**src/rtl/systolic_operand_feeder.sv**
```systemverilog
// systolic_operand_feeder
// Upstream stage of a systolic matrix-multiply array. It buffers matrix A
// (A_ROWS x K_DIM) and matrix B (K_DIM x B_COLS). On start it clears the
// array accumulators for one cycle. It then streams skewed, zero-padded
// operands onto the array's row and column edges. It pulses done once every
// PE holds its final dot product.
// Optional feature: define FEEDER_DBLBUF_EN for two operand banks. The next
// matrices can then be loaded while a run is in progress.
// All outputs come straight from registers, so every output lags the FSM
// state by one cycle.
module systolic_operand_feeder #(
   parameter int DATA_WIDTH   = 8,
   parameter int A_ROWS       = 2,
   parameter int B_COLS       = 2,
   parameter int K_DIM        = 2,   // >= 1
   parameter int DRAIN_CYCLES = 1,   // >= 1, MAC register latency
   localparam int R_MAX = (A_ROWS > K_DIM) ? A_ROWS : K_DIM,
   localparam int C_MAX = (B_COLS > K_DIM) ? B_COLS : K_DIM,
   localparam int RW    = $clog2((R_MAX > 2) ? R_MAX : 2),
   localparam int CW    = $clog2((C_MAX > 2) ? C_MAX : 2)
) (
   input  logic                  clk,
   input  logic                  reset,        // async, active-low
   input  logic                  wr_en,
   input  logic                  wr_sel,       // 0 = A, 1 = B
   input  logic [RW-1:0]         wr_row,
   input  logic [CW-1:0]         wr_col,
   input  logic [DATA_WIDTH-1:0] wr_data,
   output logic                  wr_drop,
   input  logic                  start,
   output logic                  busy,
   output logic                  done,
   output logic                  array_rst_n,
   output logic [DATA_WIDTH-1:0] a_out [0:A_ROWS-1],
   output logic [DATA_WIDTH-1:0] b_out [0:B_COLS-1]
);

   localparam int T_FEED  = K_DIM + A_ROWS + B_COLS - 2;
   localparam int CNT_MAX = (T_FEED > DRAIN_CYCLES) ? T_FEED : DRAIN_CYCLES;
   localparam int CNTW    = $clog2(CNT_MAX + 1);
`ifdef FEEDER_DBLBUF_EN
   localparam int NBANK = 2;
`else
   localparam int NBANK = 1;
`endif

   typedef enum logic [2:0] {
      S_IDLE,
      S_CLEAR,
      S_FEED,
      S_DRAIN,
      S_DONE
   } state_t;

   state_t            state, state_nxt;
   logic [CNTW-1:0]   cnt, cnt_nxt;
   logic              engaged;
   logic              start_ok;
   logic              wr_in_range;
   logic              wr_ok;
   logic              wr_bank;
   logic              rd_bank;
   logic [DATA_WIDTH-1:0] a_nxt [0:A_ROWS-1];
   logic [DATA_WIDTH-1:0] b_nxt [0:B_COLS-1];

   logic [DATA_WIDTH-1:0] a_mem [0:NBANK-1][0:A_ROWS-1][0:K_DIM-1];
   logic [DATA_WIDTH-1:0] b_mem [0:NBANK-1][0:K_DIM-1][0:B_COLS-1];

   // The registered busy output lags the state by one cycle. It is still
   // high in the cycle done pulses, and that cycle counts as part of the run.
   assign engaged  = (state != S_IDLE) || busy;
   assign start_ok = start && !engaged;

   assign wr_in_range = wr_sel ? ((int'(wr_row) < K_DIM)  && (int'(wr_col) < B_COLS))
                               : ((int'(wr_row) < A_ROWS) && (int'(wr_col) < K_DIM));

`ifdef FEEDER_DBLBUF_EN
   assign wr_ok   = wr_en && wr_in_range;
   assign rd_bank = ~wr_bank;

   // Swap banks when a run launches, so FEED reads the data just loaded.
   always_ff @(posedge clk or negedge reset) begin
      if (!reset)        wr_bank <= 1'b0;
      else if (start_ok) wr_bank <= ~wr_bank;
   end
`else
   assign wr_ok   = wr_en && wr_in_range && !engaged;
   assign wr_bank = 1'b0;
   assign rd_bank = 1'b0;
`endif

   // Operand storage write port.
   // NOTE: the operand RAM has no reset. Its contents are only meaningful
   // after a write, and a reset branch would stop it mapping to memory.
   always_ff @(posedge clk) begin
      if (wr_ok) begin
         for (int bk = 0; bk < NBANK; bk++) begin
            for (int i = 0; i < A_ROWS; i++)
               for (int k = 0; k < K_DIM; k++)
                  if (bk == int'(wr_bank) && !wr_sel && int'(wr_row) == i && int'(wr_col) == k)
                     a_mem[bk][i][k] <= wr_data;
            for (int k = 0; k < K_DIM; k++)
               for (int j = 0; j < B_COLS; j++)
                  if (bk == int'(wr_bank) && wr_sel && int'(wr_row) == k && int'(wr_col) == j)
                     b_mem[bk][k][j] <= wr_data;
         end
      end
   end

   // FSM state and the shared FEED/DRAIN cycle counter.
   // NOTE: clocked state uses non-blocking assignments, so every register
   // samples pre-edge values no matter how the blocks are ordered.
   always_ff @(posedge clk or negedge reset) begin
      if (!reset) begin
         state <= S_IDLE;
         cnt   <= '0;
      end else begin
         state <= state_nxt;
         cnt   <= cnt_nxt;
      end
   end

   // Next-state logic: CLEAR(1) -> FEED(T_FEED) -> DRAIN(DRAIN_CYCLES) -> DONE(1).
   // NOTE: defaults come first, so paths that do not assign a signal cannot
   // infer a latch.
   always_comb begin
      state_nxt = state;
      cnt_nxt   = cnt;
      unique case (state)
         S_IDLE: begin
            if (start_ok) begin
               state_nxt = S_CLEAR;
               cnt_nxt   = '0;
            end
         end
         S_CLEAR: begin
            state_nxt = S_FEED;
            cnt_nxt   = '0;
         end
         S_FEED: begin
            if (cnt == CNTW'(T_FEED - 1)) begin
               state_nxt = S_DRAIN;
               cnt_nxt   = '0;
            end else begin
               cnt_nxt = cnt + CNTW'(1);
            end
         end
         S_DRAIN: begin
            if (cnt == CNTW'(DRAIN_CYCLES - 1)) begin
               state_nxt = S_DONE;
               cnt_nxt   = '0;
            end else begin
               cnt_nxt = cnt + CNTW'(1);
            end
         end
         S_DONE:  state_nxt = S_IDLE;
         default: state_nxt = S_IDLE;
      endcase
   end

   // Skewed operand selection. Row i is delayed by i cycles and column j by
   // j cycles, and slots outside the matrix are zero-padded.
   always_comb begin
      for (int i = 0; i < A_ROWS; i++) a_nxt[i] = '0;
      for (int j = 0; j < B_COLS; j++) b_nxt[j] = '0;
      if (state == S_FEED) begin
         for (int bk = 0; bk < NBANK; bk++) begin
            if (bk == int'(rd_bank)) begin
               for (int i = 0; i < A_ROWS; i++)
                  for (int k = 0; k < K_DIM; k++)
                     if (int'(cnt) - i == k) a_nxt[i] = a_mem[bk][i][k];
               for (int j = 0; j < B_COLS; j++)
                  for (int k = 0; k < K_DIM; k++)
                     if (int'(cnt) - j == k) b_nxt[j] = b_mem[bk][k][j];
            end
         end
      end
   end

   // Output registers. The array accumulators are held cleared during reset.
   always_ff @(posedge clk or negedge reset) begin
      if (!reset) begin
         for (int i = 0; i < A_ROWS; i++) a_out[i] <= '0;
         for (int j = 0; j < B_COLS; j++) b_out[j] <= '0;
         array_rst_n <= 1'b0;
         busy        <= 1'b0;
         done        <= 1'b0;
         wr_drop     <= 1'b0;
      end else begin
         a_out       <= a_nxt;
         b_out       <= b_nxt;
         array_rst_n <= (state != S_CLEAR);
         busy        <= (state != S_IDLE);
         done        <= (state == S_DONE);
         wr_drop     <= wr_en && !wr_ok;
      end
   end

endmodule

```
**config.mk**
```make
export PLATFORM = asap7
export DESIGN_NAME = systolic_operand_feeder
export DESIGN_NICKNAME = d
export VERILOG_FILES = /design/src/rtl/systolic_operand_feeder.sv
export SDC_FILE = /design/constraint.sdc
export NUM_CORES = 1
export LEC_CHECK = 0
export BUFFER_PORTS_ARGS = -buffer_cell BUFx2_ASAP7_75t_R
export CAP_MARGIN = 20
export CORE_ASPECT_RATIO = 1.1
export CORE_UTILIZATION = 30
export CORNER = WC
export CTS_CLUSTER_SIZE = 40
export DETAILED_ROUTE_END_ITERATION = 10
export PLACE_DENSITY = 0.5
export SYNTH_ARGS = -nofsm -noshare
export SYNTH_HDL_FRONTEND = slang
export SYNTH_SLANG_ARGS = --single-unit
```
**constraint.sdc**
```tcl
# times in ps, capacitances in fF
create_clock -name clk -period 380 [get_ports clk]
set_input_delay 76 -clock clk [delete_from_list [all_inputs] [get_ports clk]]
set_output_delay 76 -clock clk [all_outputs]
set_load 5 [all_outputs]
```
==> impl_metrics.json <==
{
  "design.core.area_um2": 211,
  "routabilityCongestion": 0.528,
  "synth_top_area_frac": 0.289,
  "yosysMostFrequentCell": "DFFHQNx1",
  "synth_ff_type": "DFFHQNx1",
  "yosysSeqAreaShare": 0.535,
  "h-tree-depth": 3,
  "grtUsagem3": 0.101,
  "drc": 0,
  "power_mw": 1.11,
  "rsz0062_at_grt": "false",
  "grt_pass1_wl_um": 1810,
  "clock_latency_ps": 96,
  "num-nets-final": 533,
  "ant_nets": 0,
  "fin_crit_ps": 370,
  "grt.m4_usage": 0.0140,
  "crit_type": "reg -> reg",
  "grt.busiest_layer": "M2",
  "firstDrtPassIters": 4,
  "antennaDiodeCount": 0,
  "synth.area.top_cells": "DFFHQNx1 29%, DFFASRHQNx1 25%, OAI22x1 7.2%",
  "cp.arrival_ps": 440,
  "synth_common_cells": "64 x DFFHQNx1, 49 x INVx1, 42 x DFFASRHQNx1, 40 x NOR2x1, 35 x AND2x2",
  "cts_buffers": 9,
  "synthesis.area_um2": 64.6,
  "synthCells": 420,
  "maxSlewViolCount": 0,
  "vias": 3775,
  "globalRoutem2Util": 0.118,
  "setup_viol": 0,
  "ioPinCount": 51,
  "synth.largest_area_cell": "DFFHQNx1",
  "min_period_over_period": 0.974,
  "critPathLaunchType": "flop",
  "ys_warn_count": 1,
  "worstMarginPinSlew_ps": 149,
  "die_area_um2": 278,
  "clock_path_buffers": 2,
  "required_ps": 450,
  "multi_input_area_um2": 23.7,
  "tns_ps": 0,
  "relSlewSlack": 0.535,
  "status": "complete, no violations",
  "die_h_um": 17.4,
  "cts_root_buf": "BUFx4",
  "cts_tree": "built",
  "leakage_nw": 795,
  "yosys.cell_types.count": 27,
  "hold_class": "in -> async",
  "finalHoldViolCount": 0,
  "wl_um": 1160,
  "regToRegSetupSlack_ps": 10,
  "drt-wirelength-per-cell_um": 1.82,
  "ys_ff_latch": 106,
  "start_util": 0.307,
  "grt_max_degree": 25,
  "io_buffers": 50,
  "fin_skew_ps": 6.58,
  "seqCellArea_um2": 34.6,
  "worst_setup_path_end_kind": "flop",
  "path_clk_slew_ps": 43,
  "timing.hold.ws_ps": 16.3,
  "max_freq_mhz": 2700,
  "rows": 56,
  "fillers": 1007,
  "die_w_um": 16.0,
  "dp_hpwl_um": 813,
  "syn_area_per_cell_um2": 0.154,
  "clock-sinks": 106,
  "maxCapViolations": 0,
  "ir_drop_uv": 3400,
  "async_reset_ff_frac": 0.396,
  "overflow": 0,
  "grt_pass1_vias": 3569,
  "power_density_mw_per_mm2": 15100,
  "path_max_fanout": 20,
  "via_per_inst": 5.94,
  "areaGrowthSynthToFinish_pct": 14.2,
  "grtUsageTotal": 0.0520,
  "drt_iter0_markers": 55,
  "drive_above_1_share": 0.329
}
-- routing by layer --
layer	wire length, um	vias up
M1	-	1519
M2	484	2060
M3	545	155
M4	77	39
M5	47	2
M6	0	0
M7	0	-
-- stage by stage --
step / instances / setup slack, ps / area (um2) / utilization
finish: 635 / 9.74 / 73.8 / 0.350
global route: 635 / 2.25 / 73.8 / 0.350
CTS: 633 / 5.64 / 73.5 / 0.349
detailed placement: 615 / 12.0 / 71.7 / 0.340
global placement: 615 / 18.6 / 71.7 / 0.340
floorplan: 461 / 4.66 / 66.5 / -
-- registers in the layout, indices dropped and copies added, names as in the netlist --
name	cells
wr_drop	1
a_mem	32
done	1
b_mem	32
a_out	16
state	3
busy	1
b_out	16
cnt	3
array_rst_n	1
-- logic make-up (layout without fill, tap and decap cells) --
kind of cell,Yosys count,count (layout),synth area share
buffers and inverters,80,142,0.0979
flip-flops,106,106,0.535
AND/OR/NAND/NOR,127,127,0.183
AO/OA/AOI/OAI,106,106,0.183
other,1,42,0.000677
-- area by class of cell --
class                      count  share of cell area
sequential                   106               0.469
multi-input combinational    233               0.321
timing repair buffer          77              0.0893
tap                          112              0.0443
inverter                      49              0.0292
tie                           42              0.0249
clock buffer                  13              0.0194
clock inverter                 3             0.00336
-- worst max-delay path: stages, from the launching register on --
cell and delay [ps]:
DFFASRHQNx1 142, OR3x1 68, BUFx6f 51, OAI22x1 35, AND2x2 37
-- final timing paths --
check / endpoint / depth (start not counted) / from
worst max-delay path: a_out[7] / 4 / cnt[0]
worst min-delay path: busy / 2 / reset
worst max register to register: a_out[7] / 4 / cnt[0]
worst min register to register: b_out[8] / 2 / b_mem[0][24]
max in group asynchronous: b_out[10] / 3 / reset
min in group clk: wr_drop / 2 / wr_en
-- power by group --
part / internal [mW] / switching, mW
clock network: 0.0547 / 0.0817
registers: 0.415 / 0.0675
logic: 0.241 / 0.251
total: 0.710 / 0.401
-- cell usage in the layout (no fill, tap or decap), types with 4 or more instances in the layout --
cell type	count
INVx1	48
TIEHIx1	42
AND2x2	35
OR5x1	4
OAI22x1	32
AND4x1	8
DFFHQNx1	64
NOR2x1	40
NAND2x1	28
BUFx6f	12
OR3x1	4
AO21x2	9
OA21x2	27
BUFx3	4
BUFx2	61
BUFx4	9
DFFASRHQNx1	42
AO21x1	33
-- what timing repair did --
action | CTS | global route
pin swaps | 0 | 1
resized for setup | 0 | 1
endpoints found under the hold margin | 18 | 0
endpoints found under the setup margin | 1 | 33
hold buffers | 1 | 0
setup buffers | 1 | 2
Power figures use the tool's default switching activity.
